==> src/rtl/running_average_if.sv <==
// Sample-stream bundle for running_average: strobe/sample/leaving-sample from upstream,
// window average and fill status back.
interface running_average_if #(
  parameter int data_width = 8,
  parameter int LOG2N      = 12
);
  logic                  read;
  logic [data_width-1:0] data_in;
  logic [data_width-1:0] oldest;
  logic                  clear;
  logic [data_width-1:0] avg_out;
  logic                  valid;
  logic [LOG2N:0]        fill_count;

  modport master (
    output read, data_in, oldest, clear,
    input  avg_out, valid, fill_count
  );

  modport slave (
    input  read, data_in, oldest, clear,
    output avg_out, valid, fill_count
  );
endinterface

==> src/rtl/running_average.sv <==
// Boxcar average over the last N samples, kept as a running sum that adds the incoming
// sample and subtracts the one leaving the upstream buffer.
module running_average #(
  parameter int data_width = 8,
  parameter int N          = 4096,
  parameter int LOG2N      = 12
) (
  input  logic             clk,
  input  logic             reset,
  running_average_if.slave bus
);
  localparam int             SUM_W    = data_width + LOG2N;
  localparam logic [LOG2N:0] FULL_CNT = (LOG2N + 1)'(N);
  localparam logic [0:0]     FILL     = 1'b0;
  localparam logic [0:0]     RUN      = 1'b1;

  // Divide by the window length; the sum never exceeds N*(2^data_width-1), so the
  // quotient always fits in data_width bits.
  function automatic logic [data_width-1:0] window_avg(input logic [SUM_W-1:0] s);
    return data_width'(s >> LOG2N);
  endfunction

  logic [0:0]            state_p0;
  logic [0:0]            state_nxt;
  logic [SUM_W-1:0]      sum_p0;
  logic [SUM_W-1:0]      sum_nxt;
  logic [SUM_W-1:0]      leaving;
  logic [LOG2N:0]        fill_p0;
  logic [LOG2N:0]        fill_nxt;
  logic [data_width-1:0] avg_p1;
  logic                  vld_p1;

  // Stage 0: next sum and fill state. While filling, the upstream buffer still holds
  // stale samples from before reset/clear, so the leaving sample is masked.
  always_comb begin
    leaving   = (state_p0 == RUN) ? SUM_W'(bus.oldest) : '0;
    sum_nxt   = sum_p0 + SUM_W'(bus.data_in) - leaving;
    fill_nxt  = fill_p0;
    state_nxt = state_p0;
    if (state_p0 == FILL) begin
      fill_nxt = fill_p0 + (LOG2N + 1)'(1);
      if (fill_nxt == FULL_CNT) begin
        state_nxt = RUN;
      end
    end
  end

  // Stage 1: registered sum, fill count, state and average.
  always_ff @(posedge clk or negedge reset) begin
    if (!reset) begin
      state_p0 <= FILL;
      sum_p0   <= '0;
      fill_p0  <= '0;
      avg_p1   <= '0;
    end else if (bus.clear) begin
      state_p0 <= FILL;
      sum_p0   <= '0;
      fill_p0  <= '0;
      avg_p1   <= '0;
    end else if (bus.read) begin
      state_p0 <= state_nxt;
      sum_p0   <= sum_nxt;
      fill_p0  <= fill_nxt;
      avg_p1   <= window_avg(sum_nxt);
    end
  end

  assign vld_p1         = (state_p0 == RUN);
  assign bus.avg_out    = avg_p1;
  assign bus.valid      = vld_p1;
  assign bus.fill_count = fill_p0;
endmodule

==> src/flat_wrapper.sv <==
// flat-port wrapper written by rule: the top's interface ports become plain ports
module running_average_flat 
#(
  parameter int data_width = 8,
  parameter int N          = 4096,
  parameter int LOG2N      = 12
)
  (clk, reset, bus_read, bus_data_in, bus_oldest, bus_clear, bus_avg_out, bus_valid, bus_fill_count);
  running_average_if #(.data_width(data_width), .LOG2N(LOG2N)) bus_i ();
  input  logic clk;
  input  logic reset;
  input wire logic [$bits(bus_i.read)-1:0] bus_read;
  input wire logic [$bits(bus_i.data_in)-1:0] bus_data_in;
  input wire logic [$bits(bus_i.oldest)-1:0] bus_oldest;
  input wire logic [$bits(bus_i.clear)-1:0] bus_clear;
  output wire logic [$bits(bus_i.avg_out)-1:0] bus_avg_out;
  output wire logic [$bits(bus_i.valid)-1:0] bus_valid;
  output wire logic [$bits(bus_i.fill_count)-1:0] bus_fill_count;
  assign bus_i.read = bus_read;
  assign bus_i.data_in = bus_data_in;
  assign bus_i.oldest = bus_oldest;
  assign bus_i.clear = bus_clear;
  assign bus_avg_out = bus_i.avg_out;
  assign bus_valid = bus_i.valid;
  assign bus_fill_count = bus_i.fill_count;
  running_average #(.data_width(data_width), .N(N), .LOG2N(LOG2N)) u_core (.clk(clk), .reset(reset), .bus(bus_i));
endmodule
==> config.mk <==
export PLATFORM = asap7
export DESIGN_NAME = running_average_flat
export DESIGN_NICKNAME = d
export VERILOG_FILES = /design/src/rtl/running_average_if.sv /design/src/rtl/running_average.sv /design/src/flat_wrapper.sv
export SDC_FILE = /design/constraint.sdc
export NUM_CORES = 1
export LEC_CHECK = 0
export ABC_AREA = 1
export BUFFER_PORTS_ARGS = -buffer_cell BUFx2_ASAP7_75t_R
export CORE_ASPECT_RATIO = 2
export CORE_MARGIN = 1
export CORE_UTILIZATION = 63
export CORNER = BC
export CTS_CLUSTER_SIZE = 20
export DETAILED_ROUTE_END_ITERATION = 8
export PLACE_DENSITY = 0.95
export SYNTH_ARGS = -nofsm -noshare
export SYNTH_HDL_FRONTEND = slang
export SYNTH_SLANG_ARGS = --single-unit
==> constraint.sdc <==
# times in ps, capacitances in fF
create_clock -name clk -period 675 [get_ports clk]
set_input_delay 0 -clock clk [delete_from_list [all_inputs] [get_ports clk]]
set_output_delay 0 -clock clk [all_outputs]
set_load 0.5 [all_outputs]
==> asap7_excerpts/config.mk <==
# Some lines of asap7/config.mk
# The design's config.mk overrides what is set with ?=.
export DONT_USE_CELLS          = *x1p*_ASAP7* *xp*_ASAP7*
export DONT_USE_CELLS          += SDF* ICG*
export MIN_ROUTING_LAYER       ?= M2
export MIN_CLK_ROUTING_LAYER   ?= M4
export MAX_ROUTING_LAYER       ?= M7
==> asap7_excerpts/tech.lef <==
# Some lines of asap7/lef/asap7_tech_1x_201209.lef
LAYER M2
  TYPE ROUTING ;
  DIRECTION HORIZONTAL ;
  WIDTH 0.018 ;
  PITCH 0.045 0.036 ;
END M2
LAYER M3
  TYPE ROUTING ;
  DIRECTION VERTICAL ;
  PITCH 0.036 ;
  WIDTH 0.018 ;
END M3
LAYER M4
  TYPE ROUTING ;
  DIRECTION HORIZONTAL ;
  PITCH 0.048 ;
  WIDTH 0.024 ;
END M4
LAYER M5
  TYPE ROUTING ;
  DIRECTION VERTICAL ;
  PITCH 0.048 ;
  WIDTH 0.024 ;
END M5
LAYER M6
  TYPE ROUTING ;
  DIRECTION HORIZONTAL ;
  PITCH 0.064 ;
  WIDTH 0.032 ;
END M6
LAYER M7
  TYPE ROUTING ;
  DIRECTION VERTICAL ;
  PITCH 0.064 ;
  WIDTH 0.032 ;
  TYPE ROUTING ;
  DIRECTION VERTICAL ;
END M7
# Some lines of asap7/lef/asap7sc7p5t_28_R_1x_220121a.lef
SITE asap7sc7p5t
  CLASS CORE ;
  SIZE 0.054 BY 0.270 ;
END asap7sc7p5t
==> asap7_excerpts/setRC.tcl <==
# Some lines of asap7/setRC.tcl
# Resistance in kohm and capacitance in fF, per um of wire. Final timing uses extracted values instead.
set_layer_rc -layer M2 -resistance 4.62311E-02 -capacitance 1.84542E-01
set_layer_rc -layer M3 -resistance 3.63251E-02 -capacitance 1.53955E-01
set_layer_rc -layer M4 -resistance 2.03083E-02 -capacitance 1.89434E-01
set_layer_rc -layer M5 -resistance 1.93005E-02 -capacitance 1.71593E-01
set_layer_rc -layer M6 -resistance 1.18619E-02 -capacitance 1.76146E-01
set_layer_rc -layer M7 -resistance 1.25311E-02 -capacitance 1.47030E-01
set_wire_rc -signal -resistance 3.23151E-02 -capacitance 1.73323E-01
set_wire_rc -clock -resistance 5.13971E-02 -capacitance 1.44549E-01
==> asap7_excerpts/cells.lib <==
/* Parts of the Liberty data used for synthesis and timing (excerpt, values as in the source).
   Cells: for some kinds of gate, the type with the most total area after synthesis of the first
   run. Some cells of the worst setup path after layout of the first run are included. Some of that
   path's arcs have their delay table, in full. All files have the units and conditions of the
   first. Other cells, attributes and tables are omitted. */
/* asap7/lib/NLDM/asap7sc7p5t_AO_RVT_FF_nldm_211120.lib.gz */
library (asap7sc7p5t_AO_RVT_FF_nldm_211120) {
  delay_model : table_lookup;
  capacitive_load_unit (1,ff);
  leakage_power_unit : "1pW";
  time_unit : "1ps";
  voltage_unit : "1V";
  input_threshold_pct_fall : 50;
  input_threshold_pct_rise : 50;
  nom_temperature : 0;
  nom_voltage : 0.77;
  output_threshold_pct_fall : 50;
  output_threshold_pct_rise : 50;
  slew_lower_threshold_pct_fall : 10;
  slew_lower_threshold_pct_rise : 10;
  slew_upper_threshold_pct_fall : 90;
  slew_upper_threshold_pct_rise : 90;
  operating_conditions (PVT_0P77V_0C) {
    process : 1;
    temperature : 0;
    voltage : 0.77;
  }
  lu_table_template (delay_template_7x7_x1) {
    variable_1 : input_net_transition;
    variable_2 : total_output_net_capacitance;
  }
  cell (AOI21x1_ASAP7_75t_R) {
    area : 0.11664;
    leakage_power () {
      value : 80.7926;
    }
    pin (Y) {
      direction : output;
      function : "(!A1 * !B) + (!A2 * !B)";
      timing () {
        related_pin : "A2";
        timing_sense : negative_unate;
        timing_type : combinational;
        cell_fall (delay_template_7x7_x1) {
          index_1 ("5, 10, 20, 40, 80, 160, 320");
          index_2 ("0.36, 0.72, 1.44, 2.88, 5.76, 11.52, 23.04");
          values ( \
            "5.28739, 6.04325, 7.53782, 10.4532, 16.2292, 27.7124, 50.6482", \
            "6.09042, 6.92913, 8.51255, 11.4528, 17.2284, 28.7081, 51.6415", \
            "7.27869, 8.257, 10.0469, 13.3079, 19.2672, 30.7599, 53.7138", \
            "8.80713, 10.0276, 12.2812, 16.0728, 22.8223, 34.6304, 57.8211", \
            "10.6259, 12.1806, 15.0858, 19.9442, 28.0086, 41.7777, 65.9898", \
            "12.4408, 14.5163, 18.3379, 24.6605, 35.0639, 52.0002, 79.5006", \
            "13.6855, 16.3585, 21.3921, 29.8121, 43.5337, 65.3478, 99.3846" \
          );
        }
      }
    }
    pin (A1) {
      direction : input;
      capacitance : 1.23979;
    }
    pin (A2) {
      direction : input;
      capacitance : 1.08977;
    }
    pin (B) {
      direction : input;
      capacitance : 1.24162;
    }
  }
}
/* asap7/lib/NLDM/asap7sc7p5t_INVBUF_RVT_FF_nldm_220122.lib.gz */
library (asap7sc7p5t_INVBUF_RVT_FF_nldm_211120) {
  cell (INVx1_ASAP7_75t_R) {
    area : 0.04374;
    leakage_power () {
      value : 32.6162;
    }
    pin (Y) {
      direction : output;
      function : "!A";
    }
    pin (A) {
      direction : input;
      capacitance : 0.683716;
    }
  }
}
/* asap7/lib/NLDM/asap7sc7p5t_SIMPLE_RVT_FF_nldm_211120.lib.gz */
library (asap7sc7p5t_SIMPLE_RVT_FF_nldm_250407) {
  lu_table_template (delay_template_7x7) {
    variable_1 : input_net_transition;
    variable_2 : total_output_net_capacitance;
  }
  cell (FAx1_ASAP7_75t_R) {
    area : 0.20412;
    pin (CON) {
      direction : output;
      function : "(!A * !B) + (!A * !CI) + (!B * !CI)";
    }
    pin (SN) {
      direction : output;
      function : "(A * B * !CI) + (A * !B * CI) + (!A * B * CI) + (!A * !B * !CI)";
      timing () {
        related_pin : "CI";
        timing_sense : non_unate;
        timing_type : combinational;
        cell_fall (delay_template_7x7) {
          index_1 ("5, 10, 20, 40, 80, 160, 320");
          index_2 ("0.72, 1.44, 2.88, 5.76, 11.52, 23.04, 46.08");
          values ( \
            "26.2513, 35.3848, 53.402, 89.0951, 160.297, 302.656, 587.313", \
            "27.638, 36.8233, 54.9027, 90.6886, 161.961, 304.28, 588.675", \
            "30.5261, 39.8049, 57.9584, 93.8075, 165.103, 307.413, 591.867", \
            "35.7476, 45.6047, 64.1416, 100.149, 171.524, 313.858, 598.42", \
            "43.4081, 54.8763, 75.4232, 112.767, 184.471, 326.955, 611.678", \
            "54.2142, 67.8727, 92.079, 134.595, 209.984, 353.174, 637.708", \
            "69.7499, 86.1384, 115.123, 165.58, 252.409, 404.132, 690.442" \
          );
        }
      }
    }
    pin (A) {
      direction : input;
      capacitance : 2.04328;
    }
    pin (B) {
      direction : input;
      capacitance : 2.24198;
    }
    pin (CI) {
      direction : input;
      capacitance : 1.65129;
    }
  }
  cell (NAND2x1_ASAP7_75t_R) {
    area : 0.08748;
    pin (Y) {
      direction : output;
      function : "(!A) + (!B)";
      timing () {
        related_pin : "B";
        timing_sense : negative_unate;
        timing_type : combinational;
        cell_rise (delay_template_7x7) {
          index_1 ("5, 10, 20, 40, 80, 160, 320");
          index_2 ("0.72, 1.44, 2.88, 5.76, 11.52, 23.04, 46.08");
          values ( \
            "6.22961, 8.31209, 12.2772, 19.9626, 35.14, 65.3641, 125.764", \
            "7.80387, 9.91639, 13.8902, 21.6295, 36.8554, 67.1283, 127.512", \
            "10.0462, 12.84, 17.2648, 25.0184, 40.2995, 70.6058, 131.058", \
            "13.3297, 16.99, 22.7989, 31.8865, 47.2529, 77.6117, 138.115", \
            "18.2496, 23.0692, 30.6842, 42.7136, 61.0688, 91.7357, 152.261", \
            "25.8527, 32.0535, 42.1948, 58.0262, 82.2779, 119.461, 180.477", \
            "38.1517, 46.3585, 59.5284, 80.5217, 112.785, 161.697, 236.168" \
          );
        }
      }
    }
    pin (A) {
      direction : input;
      capacitance : 1.07898;
    }
    pin (B) {
      direction : input;
      capacitance : 1.08055;
    }
  }
  cell (XOR2x2_ASAP7_75t_R) {
    area : 0.16038;
    cell_leakage_power : 157.72;
    leakage_power () {
      value : 157.72;
    }
    pin (Y) {
      direction : output;
      function : "(A * !B) + (!A * B)";
    }
    pin (A) {
      direction : input;
      capacitance : 0.995826;
    }
    pin (B) {
      direction : input;
      capacitance : 1.08174;
    }
  }
}
/* asap7/lib/NLDM/asap7sc7p5t_SEQ_RVT_FF_nldm_220123.lib */
library (asap7sc7p5t_SEQ_RVT_FF_nldm_220123) {
  cell (DFFASRHQNx1_ASAP7_75t_R) {
    area : 0.37908;
    leakage_power () {
      value : 190.671;
    }
    pin (QN) {
      direction : output;
      function : "IQN";
    }
    pin (CLK) {
      direction : input;
      capacitance : 0.503152;
    }
    pin (D) {
      direction : input;
      capacitance : 0.623429;
    }
    pin (RESETN) {
      direction : input;
      capacitance : 0.802909;
    }
    pin (SETN) {
      direction : input;
      capacitance : 1.16446;
    }
    ff (IQN,IQNN) {
      clear : "!SETN";
      clocked_on : "CLK";
      next_state : "!D";
      preset : "!RESETN";
    }
  }
}
* Use of the excerpt's cells after synthesis of the first run
** Cells by type
- DFFASRHQNx1 :: number 34, area of all instances 12.889 um^2
- XOR2x2 :: number 23, area of all instances 3.689 um^2
- INVx1 :: number 64, area of all instances 2.799 um^2
- AOI21x1 :: number 23, area of all instances 2.683 um^2
- NAND2x1 :: number 26, area of all instances 2.274 um^2
- FAx1 :: number 8, area of all instances 1.633 um^2
- other types (23) :: number 157, area of all instances 16.169 um^2
- all cells :: number 335, area of all instances 42.136 um^2

* Worst setup path after layout of the first run, arc by arc
With extracted wires. A load is pins plus wire; the timer also models wire resistance, so a delay can differ from the table's value at that load.
** Launch
- Path kind :: flip-flop to flip-flop
- Clock arrival at the launching flip-flop :: 41.0 ps
** Arcs
- DFFASRHQNx1 :: pins CLK->QN, edge in and out rise->rise, input wire delay 0.0 ps, input slew 15.7 ps, load 8.50 fF, cell delay 66.6 ps
- INVx8 :: pins A->Y, edge in and out rise->fall, input wire delay 0.7 ps, input slew 61.5 ps, load 13.56 fF, cell delay 14.6 ps
- NAND2x1 :: pins B->Y, edge in and out fall->rise, input wire delay 2.5 ps, input slew 25.0 ps, load 1.70 fF, cell delay 14.7 ps
- FAx1 :: pins CI->SN, edge in and out rise->fall, input wire delay 0.1 ps, input slew 17.0 ps, load 4.15 fF, cell delay 71.9 ps
- FAx1 :: pins B->CON, edge in and out fall->rise, input wire delay 0.4 ps, input slew 84.9 ps, load 0.72 fF, cell delay 32.3 ps
- INVx1 :: pins A->Y, edge in and out rise->fall, input wire delay 0.0 ps, input slew 40.4 ps, load 1.95 fF, cell delay 15.0 ps
- OR2x2 :: pins A->Y, edge in and out fall->fall, input wire delay 0.2 ps, input slew 19.3 ps, load 1.78 fF, cell delay 20.4 ps
- AOI22x1 :: pins A1->Y, edge in and out fall->rise, input wire delay 0.1 ps, input slew 9.0 ps, load 2.38 fF, cell delay 14.4 ps
- AOI21x1 :: pins A2->Y, edge in and out rise->fall, input wire delay 0.3 ps, input slew 29.6 ps, load 3.50 fF, cell delay 15.9 ps
- OAI21x1 :: pins A2->Y, edge in and out fall->rise, input wire delay 0.2 ps, input slew 22.9 ps, load 3.34 fF, cell delay 18.5 ps
- XOR2x2 :: pins A->Y, edge in and out rise->rise, input wire delay 0.3 ps, input slew 26.6 ps, load 0.58 fF, cell delay 27.2 ps
- AO22x1 :: pins B1->Y, edge in and out rise->rise, input wire delay 0.0 ps, input slew 6.6 ps, load 0.74 fF, cell delay 15.4 ps
** At the end point
- Arrival :: 372.9 ps
- Required time :: 704.1 ps
- Slack :: 331.2 ps

==> results of run 1 <==
## cells by family (layout without fill, tap and decap cells)
family,count (synthesis),after routing,synth area share
XOR/XNOR,31,31,0.118
adder cells (fa/ha/maj),9,9,0.0419
AO/OA/AOI/OAI,87,87,0.233
flip-flops,34,34,0.306
other,1,34,0.00104
AND/OR/NAND/NOR,95,95,0.207
buffers and inverters,78,122,0.0931
## final cells by class
class                           count  area [sq um]  area share
Clock inverter                      1        0.0875     0.00176
Inverter                           66          3.03      0.0611
Tie cell                           34          1.49      0.0300
Sequential cell                    34          12.9       0.260
Multi-Input combinational cell    222          25.3       0.509
Clock buffer                        7         0.919      0.0185
Timing Repair Buffer               48          3.50      0.0705
Tap cell                           84          2.45      0.0493
## synth_stat cells, types with 4 or more instances
| cell | number | area, sq um |
|---|---|---|
| INVx1 | 64 | 2.80 |
| DFFASRHQNx1 | 34 | 12.9 |
| AND2x2 | 26 | 2.27 |
| NAND2x1 | 26 | 2.27 |
| AOI21x1 | 23 | 2.68 |
| XOR2x2 | 23 | 3.69 |
| NOR2x1 | 21 | 1.84 |
| AO21x1 | 19 | 1.66 |
| OAI21x1 | 19 | 2.22 |
| AND3x1 | 12 | 1.05 |
| AO22x1 | 11 | 1.44 |
| BUFx2 | 11 | 0.802 |
| FAx1 | 8 | 1.63 |
| XNOR2x2 | 8 | 1.28 |
| OA21x2 | 7 | 0.714 |
| OR2x2 | 4 | 0.350 |
## what timing repair did
action | CTS | global route
resized for setup | 0 | 0
hold buffers | 7 | 0
setup endpoints to repair | 0 | 0
hold endpoints to repair | 46 | 0
## flip-flops by register name, summed over array words and instances, names as in the netlist
signal                 flops
u_core.bus.avg_out         8
u_core.bus.fill_count     13
u_core.bus.valid           1
u_core.sum_p0             12
## path summary, 6_finish.rpt
path / slack (ps) / depth (start not counted) / start / endpoint
setup / recovery: 331 / 11 / u_core.bus.valid$_DFFE_PN0P_ / u_core.sum_p0[8]$_DFFE_PN0P_
setup reg to reg: 331 / 11 / u_core.bus.valid$_DFFE_PN0P_ / u_core.sum_p0[8]$_DFFE_PN0P_
max in group asynchronous: 640 / 4 / reset / u_core.bus.fill_count[2]$_DFFE_PN0P_
hold reg to reg: 40 / 1 / u_core.bus.fill_count[3]$_DFFE_PN0P_ / u_core.bus.fill_count[3]$_DFFE_PN0P_
min in group asynchronous: 4 / 4 / reset / u_core.sum_p0[6]$_DFFE_PN0P_
hold / removal: 2 / 4 / bus_clear / u_core.bus.fill_count[6]$_DFFE_PN0P_
## power breakdown
group / switching [mW] / internal [mW] / leakage, nW
Combinational: 0.248 / 0.255 / 22.1
Sequential: 0.0220 / 0.0829 / 3.55
Clock: 0.0280 / 0.0352 / 0.826
## critical path: stages (launching register included)
cell         delay [ps]
DFFASRHQNx1          67
INVx8                15
NAND2x1              15
FAx1                 72
FAx1                 32
INVx1                15
OR2x2                20
AOI22x1              14
AOI21x1              16
OAI21x1              18
XOR2x2               27
AO22x1               15
## routing by layer
metal | GRT usage | routed length, um
M2 | 0.157 | 206
M3 | 0.252 | 484
M4 | 0.0233 | 54
M5 | 0.0318 | 28
M6 | 0 | 0
M7 | 0 | 0
## per-stage QoR
step / utilization / instance area, sq um
final: 0.765 / 49.6
after global routing: 0.765 / 49.6
after CTS: 0.765 / 49.6
after detailed placement: 0.741 / 48.1
after global placement: 0.741 / 48.1
after floorplan: - / 43.6
==> metrics.yaml, run 1 <==
finish:
  final_cell_mix: "INVx1 (64), BUFx2 (48), DFFASRHQNx1 (34), TIEHIx1 (34)"
  num-nets-final: 439
  layout_commonest_cell: "INVx1"
  layout.cells.non_filler: 496
  fillers: 339
  drive_gt1_frac: 0.320
  diodes: 0
  area_growth_pct: 17.8
critical_path:
  critPathArrivalTime_ps: 373
  cp-end-kind: "flop"
  cp.required_ps: 704
  cp_max_fo: 10
  start_kind: "flop"
  criticalPathCategory: "reg2reg"
floorplan:
  initial_core_util: 0.649
  dieHeight_um: 13.6
  die-area_sq_um: 106
  core_sq_um: 64.9
  rows: 42
  io_pins: 42
  fp.dieW_um: 7.78
route:
  dr.pass1.iters: 3
  via_count: 2948
  wire_per_inst_um: 1.56
  drc: 0
  wirelength_um: 773
  ant_nets: 0
  drtIter0Drc: 29
  avgViaCountPerCell: 5.94
clock_tree:
  cts_setup_buffers: 0
  cts_made_buffers: 5
  cts_sinks: 34
  cts-root-buf: "BUFx4"
  clk_latency_ps: 42
  cts_buffer_depth: 2
  clk_pin_slew_ps: 17
  cts_tree: "done"
  cts-htree-levels: 2
power:
  power_density_mw_per_mm2: 13500
  ir_drop_mv: 8.72
  power_mw: 0.671
  leakagePower_nw: 26.4
grt:
  grt_pass1_wl_um: 1310
  grt_max_degree: 35
  grt_pass1_vias: 3112
  grt.total_usage: 0.0976
  overflow: 0
synth:
  synth-seq-area-share: 0.306
  synthArstFlopShare: 1.00
  ys_types: 29
  synthFlopType: "DFFASRHQNx1"
  yosysWarnings: 1
  synth_area_sq_um: 42.1
  syn_inst: 335
  synth_seq_cells: 34
  syn_area_per_cell_sq_um: 0.126
worst_hold_path:
  hp-class: "in2reg"
placement:
  hpwlAfterDp_um: 644
  numPortBuffers: 41
  dp_cells: 481
  place_congestion: 0.509
  place_ws_ps: 334
timing:
  fin_tns_setup_ps: 0
  hold_viol_final: 0
  fin_skew_ps: 2.70
  whs_ps: 1.89
  layout_min_cycle_time_ps: 344
  slew_headroom: 0.592
  rsz0062_at_grt: "no"
  setup_viol: 0
  worst_slack_ps: 331
  worst_pin_slew_ps: 131
  finalCritPeriodShare: 0.509
  maxSlewViolCount: 0
  fmaxAchievable_mhz: 2910
outcome:
  status: "finished, final reports clean"
job:
  maxCapViolations: 0
(Power assumes the default switching activity.)
==> run 2, diff against run 1 <==
--- a/config.mk
+++ b/config.mk
@@ -9,11 +9,11 @@
 export BUFFER_PORTS_ARGS = -buffer_cell BUFx2_ASAP7_75t_R
 export CORE_ASPECT_RATIO = 2
 export CORE_MARGIN = 1
-export CORE_UTILIZATION = 63
+export CORE_UTILIZATION = 59
 export CORNER = BC
 export CTS_CLUSTER_SIZE = 20
 export DETAILED_ROUTE_END_ITERATION = 8
-export PLACE_DENSITY = 0.95
+export PLACE_DENSITY = 0.9
 export SYNTH_ARGS = -nofsm -noshare
 export SYNTH_HDL_FRONTEND = slang
 export SYNTH_SLANG_ARGS = --single-unit
==> constraint.sdc (replaced) <==
# times in ps, capacitances in fF
create_clock -name clk -period 330 [get_ports clk]
set_input_delay 0 -clock clk [delete_from_list [all_inputs] [get_ports clk]]
set_output_delay 0 -clock clk [all_outputs]
set_load 0.5 [all_outputs]
==> metrics.yaml, run 2 (synthesis gave the netlist of run 1 again) <==
grt:
  grt.total_usage: 0.0978
  overflow: 0
  grt_pass1_wl_um: 1340
  grt_pass1_vias: 3065
  grt_max_degree: 35
power:
  ir_drop_mv: 8.73
  pwr-share-clk: 0.094
  p_sw_mw: 0.614
  power.share.sequential: 0.156
  p_int_mw: 0.765
  power_density_mw_per_mm2: 27600
  power_mw: 1.38
  switching_share: 0.445
  leakagePower_nw: 26.8
  p_comb_frac: 0.750
critical_path:
  start_kind: "flop"
  criticalPathCategory: "reg2reg"
  cp_max_fo: 10
  cp-end-kind: "flop"
  cp.required_ps: 360
  critPathArrivalTime_ps: 349
route:
  drc: 0
  avgViaCountPerCell: 5.93
  ant_nets: 0
  wirelength_um: 797
  dr.pass1.iters: 4
  via_count: 2977
  drtIter0Drc: 62
  wire_per_inst_um: 1.59
outcome:
  status: "finished, final reports clean"
finish:
  num-nets-final: 443
  diodes: 0
  drive_gt1_frac: 0.327
  largest_reg_flops: 13
  final_cell_mix: "INVx1 (64), BUFx2 (48), DFFASRHQNx1 (34), TIEHIx1 (34)"
  layout.cells.non_filler: 502
  layout_commonest_cell: "INVx1"
  area_growth_pct: 18.8
  fillers: 368
placement:
  dp_cells: 485
  hpwlAfterDp_um: 647
  numPortBuffers: 41
  place_congestion: 0.511
clock_tree:
  cts_buffer_depth: 2
  clk_latency_ps: 42
  cts_sinks: 34
  cts_made_buffers: 5
  cts-htree-levels: 2
  cts-root-buf: "BUFx4"
  cts_tree: "done"
  post_cts_resized: 0
  clk_pin_slew_ps: 17
timing:
  fmaxAchievable_mhz: 3140
  maxSlewViolCount: 0
  slew_headroom: 0.629
  hold_viol_final: 0
  whs_ps: 2.25
  setup_viol: 0
  fin_skew_ps: 2.73
  finalCritPeriodShare: 0.966
  layout_min_cycle_time_ps: 319
  rsz0062_at_grt: "no"
  worst_pin_slew_ps: 119
floorplan:
  fp.dieW_um: 7.98
  rows: 43
  die-area_sq_um: 111
  initial_core_util: 0.611
  dieHeight_um: 14.0
  core_sq_um: 69.0
  io_pins: 42
worst_hold_path:
  hp-class: "in2reg"
job:
  maxCapViolations: 0
[run 2: cell count changes in the layout (fill, tap and decap cells not counted)]
cell,delta
BUFx3,+4
[run 2: layout make-up]
class | instances | area [sq um] | share of cell area
multi-input combinational | 222 | 25.3 | 0.505
sequential | 34 | 12.9 | 0.258
timing repair buffer | 52 | 3.85 | 0.0769
inverter | 66 | 3.03 | 0.0606
tap | 86 | 2.51 | 0.0501
tie | 34 | 1.49 | 0.0297
clock buffer | 7 | 0.919 | 0.0184
clock inverter | 1 | 0.0875 | 0.00175
[run 2: layer usage]
layer | global-route usage | up-vias | routed length, um | part of all wire
M1 | - | 1165 | - | -
M7 | 0 | - | 0 | 0
M3 | 0.243 | 151 | 488 | 0.61
M2 | 0.164 | 1629 | 226 | 0.28
M5 | 0.0391 | 0 | 33 | 0.041
M4 | 0.0188 | 32 | 48 | 0.060
M6 | 0 | 0 | 0 | 0
[run 2: final timing paths]
kind | slack (ps) | startpoint | end | cells after the start
hold / removal | 2 | bus_clear | u_core.bus.fill_count[4]$_DFFE_PN0P_ | 4
min in group asynchronous | 8 | reset | u_core.sum_p0[9]$_DFFE_PN0P_ | 4
setup / recovery | 11 | u_core.bus.valid$_DFFE_PN0P_ | u_core.sum_p0[11]$_DFFE_PN0P_ | 11
setup reg to reg | 11 | u_core.bus.valid$_DFFE_PN0P_ | u_core.sum_p0[11]$_DFFE_PN0P_ | 11
hold reg to reg | 40 | u_core.bus.fill_count[3]$_DFFE_PN0P_ | u_core.bus.fill_count[3]$_DFFE_PN0P_ | 1
max in group asynchronous | 293 | reset | u_core.sum_p0[0]$_DFFE_PN0P_ | 4
[run 2: power groups by stage]
stage | registers, mW | clock network (mW) | logic (mW)
after global placement | 0.217 | 0 | 1.01
after floorplan | 0.211 | 0 | 0.936
after global routing | 0.218 | 0.136 | 1.07
final | 0.215 | 0.130 | 1.04
after CTS | 0.215 | 0.131 | 1.03
after detailed placement | 0.218 | 0 | 1.02
[run 2: repair_timing]
item,in CTS,in global routing
setup buffers,2,0
hold buffers,7,0
setup endpoints to repair,6,0
endpoints found under the hold margin,46,0
[run 2: stage by stage]
step	worst slack, ps	utilization	TNS [ps]	cell area [sq um]
CTS	12.7	0.726	0	50.1
finish	11.1	0.726	0	50.1
floorplan	10.8	-	0	43.6
detailed placement	-5.51	0.701	-14.4	48.4
global route	2.40	0.726	0	50.1
global placement	3.72	0.701	0	48.4
[run 2: worst max-delay path, stage by stage, from the launching register on]
cell and delay, ps:
DFFASRHQNx1 60, INVx8 13, NAND2x1 14, FAx1 64, XOR2x2 39, INVx1 10, NOR2x1 12, AND2x2 16
AOI21x1 10, OAI21x1 19, XOR2x2 28, AO22x2 15
==> run 3, diff against run 2 <==
--- a/config.mk
+++ b/config.mk
@@ -7,13 +7,15 @@
 export LEC_CHECK = 0
 export ABC_AREA = 1
 export BUFFER_PORTS_ARGS = -buffer_cell BUFx2_ASAP7_75t_R
+export CELL_PAD_IN_SITES_DETAIL_PLACEMENT = 1
+export CELL_PAD_IN_SITES_GLOBAL_PLACEMENT = 1
 export CORE_ASPECT_RATIO = 2
 export CORE_MARGIN = 1
-export CORE_UTILIZATION = 59
+export CORE_UTILIZATION = 46
 export CORNER = BC
 export CTS_CLUSTER_SIZE = 20
 export DETAILED_ROUTE_END_ITERATION = 8
-export PLACE_DENSITY = 0.9
+export PLACE_DENSITY = 0.8
 export SYNTH_ARGS = -nofsm -noshare
 export SYNTH_HDL_FRONTEND = slang
 export SYNTH_SLANG_ARGS = --single-unit
==> metrics.yaml, run 3 (synthesis gave the netlist of run 1 again) <==
outcome:
  status: "finished, final reports clean"
clock_tree:
  cts_made_buffers: 5
  post_cts_resized: 0
  cts_sinks: 34
  clk_pin_slew_ps: 16
  cts-root-buf: "BUFx4"
  clk_latency_ps: 42
  cts_buffer_depth: 2
  cts-htree-levels: 2
  cts_tree: "done"
finish:
  fillers: 711
  drive_gt1_frac: 0.329
  fin_util: 0.570
  final_cell_mix: "INVx1 (64), BUFx2 (48), DFFASRHQNx1 (34), TIEHIx1 (34)"
  largest_reg_flops: 13
  num-nets-final: 444
  layout_commonest_cell: "INVx1"
  area_growth_pct: 19.9
  diodes: 0
critical_path:
  cp_slowest_cell: "DFFASRHQNx1"
  r2r_cells: 12
  cp.required_ps: 358
  cp-end-kind: "flop"
  start_kind: "flop"
  cp_max_fo: 10
  critPathLaunch: "u_core.bus.valid$_DFFE_PN0P_"
  critPathArrivalTime_ps: 344
  slowest_delay_ps: 60
  path_cells: "INVx8 -> NAND2x1 -> FAx1 -> BUFx3 -> FAx1 -> INVx1 -> OR2x2 -> AOI22x1 -> AOI21x1 -> OAI21x1 -> XOR2x2 -> AO22x1"
  cp_common_cell: "FAx1"
  crit_cells: 12
  cp_top_family: "adder cells"
  crit_buf_inv: 3
  worstReg2RegStart: "u_core.bus.valid$_DFFE_PN0P_"
  criticalPathCategory: "reg2reg"
timing:
  hold_viol_final: 0
  maxSlewViolCount: 0
  fin_skew_ps: 3.11
  finalCritPeriodShare: 0.956
  worst_pin_slew_ps: 120
  slew_headroom: 0.627
  rsz0062_at_grt: "no"
  layout_min_cycle_time_ps: 315
  fmaxAchievable_mhz: 3170
  setup_viol: 0
route:
  avgViaCountPerCell: 5.76
  drc: 0
  via_count: 2966
  drtIter0Drc: 36
  dr.pass1.iters: 4
  wirelength_um: 921
  ant_nets: 0
  wire_per_inst_um: 1.79
floorplan:
  dieHeight_um: 15.5
  die-area_sq_um: 136
  core_sq_um: 88.6
  io_pins: 42
  initial_core_util: 0.476
  rows: 49
  fp.dieW_um: 8.77
power:
  power_mw: 1.39
  ir_drop_mv: 4.53
  leakagePower_nw: 26.9
  power_density_mw_per_mm2: 27500
grt:
  grt.total_usage: 0.0870
  grt_pass1_wl_um: 1500
  grt_pass1_vias: 3222
  overflow: 0
  grt_max_degree: 35
worst_hold_path:
  hold_path.startpoint: "bus_clear"
  hp-class: "in2reg"
  holdPathStages: 4
placement:
  numPortBuffers: 41
  place_congestion: 0.580
  hpwlAfterDp_um: 764
job:
  maxCapViolations: 0
-- run 3: what timing repair did --
action	4_1_cts	5_1_grt
hold buffers	6	1
hold endpoints to repair	46	1
setup endpoints to repair	6	0
setup buffers	2	0
-- run 3: tightest hold or removal path: stages --
cell and delay (ps):
BUFx2 10, BUFx2 14, INVx1 16, AND3x1 16
-- run 3: cell type report --
| cell class | instances | area [sq um] | area share |
|---|---|---|---|
| well taps | 98 | 2.86 | 0.0566 |
| repair buffers | 53 | 3.94 | 0.0779 |
| tie cells | 34 | 1.49 | 0.0294 |
| multi-input cells | 222 | 25.3 | 0.500 |
| clock buffers | 8 | 1.04 | 0.0205 |
| inverters | 66 | 3.03 | 0.0600 |
| flip-flops and latches | 34 | 12.9 | 0.255 |
-- run 3: per-layer routing --
layer | wire (um) | share of wire | global-route usage | vias to the layer above
M3 | 580 | 0.63 | 0.228 | 94
M1 | - | - | - | 1167
M4 | 38 | 0.041 | 0.0211 | 26
M2 | 270 | 0.29 | 0.132 | 1677
M5 | 31 | 0.034 | 0.0304 | 2
M6 | 0 | 0 | 0 | 0
M7 | 0 | 0 | 0 | -
-- run 3: worst paths after layout --
check / endpoint / slack (ps)
worst max register to register: u_core.sum_p0[10]$_DFFE_PN0P_ / 15
worst max-delay path: u_core.sum_p0[10]$_DFFE_PN0P_ / 15
worst min-delay path: u_core.bus.fill_count[2]$_DFFE_PN0P_ / 2
min in group asynchronous: u_core.bus.avg_out[1]$_DFFE_PN0P_ / 9
worst min register to register: u_core.bus.fill_count[7]$_DFFE_PN0P_ / 40
max in group asynchronous: u_core.bus.valid$_DFFE_PN0P_ / 294
-- run 3: power by group --
group / switching, mW / internal, mW
registers: 0.0457 / 0.170
clock network: 0.0551 / 0.0769
logic: 0.516 / 0.526
-- run 3: metrics by stage --
| step | TNS (ps) | instances | cell area [sq um] | hold slack (ps) | worst slack, ps |
|---|---|---|---|---|---|
| 2_1_floorplan | 0 | 368 | 43.6 | -16.9 | 10.8 |
| 3_3_place_gp | 0 | 498 | 48.8 | 23.9 | 1.23 |
| 3_5_place_dp | -18.5 | 498 | 48.8 | 24.3 | -5.51 |
| 4_1_cts | 0 | 514 | 50.4 | 0.107 | 15.7 |
| 5_1_grt | 0 | 515 | 50.5 | 2.02 | 3.63 |
| 6_report | 0 | 515 | 50.5 | 2.12 | 14.6 |
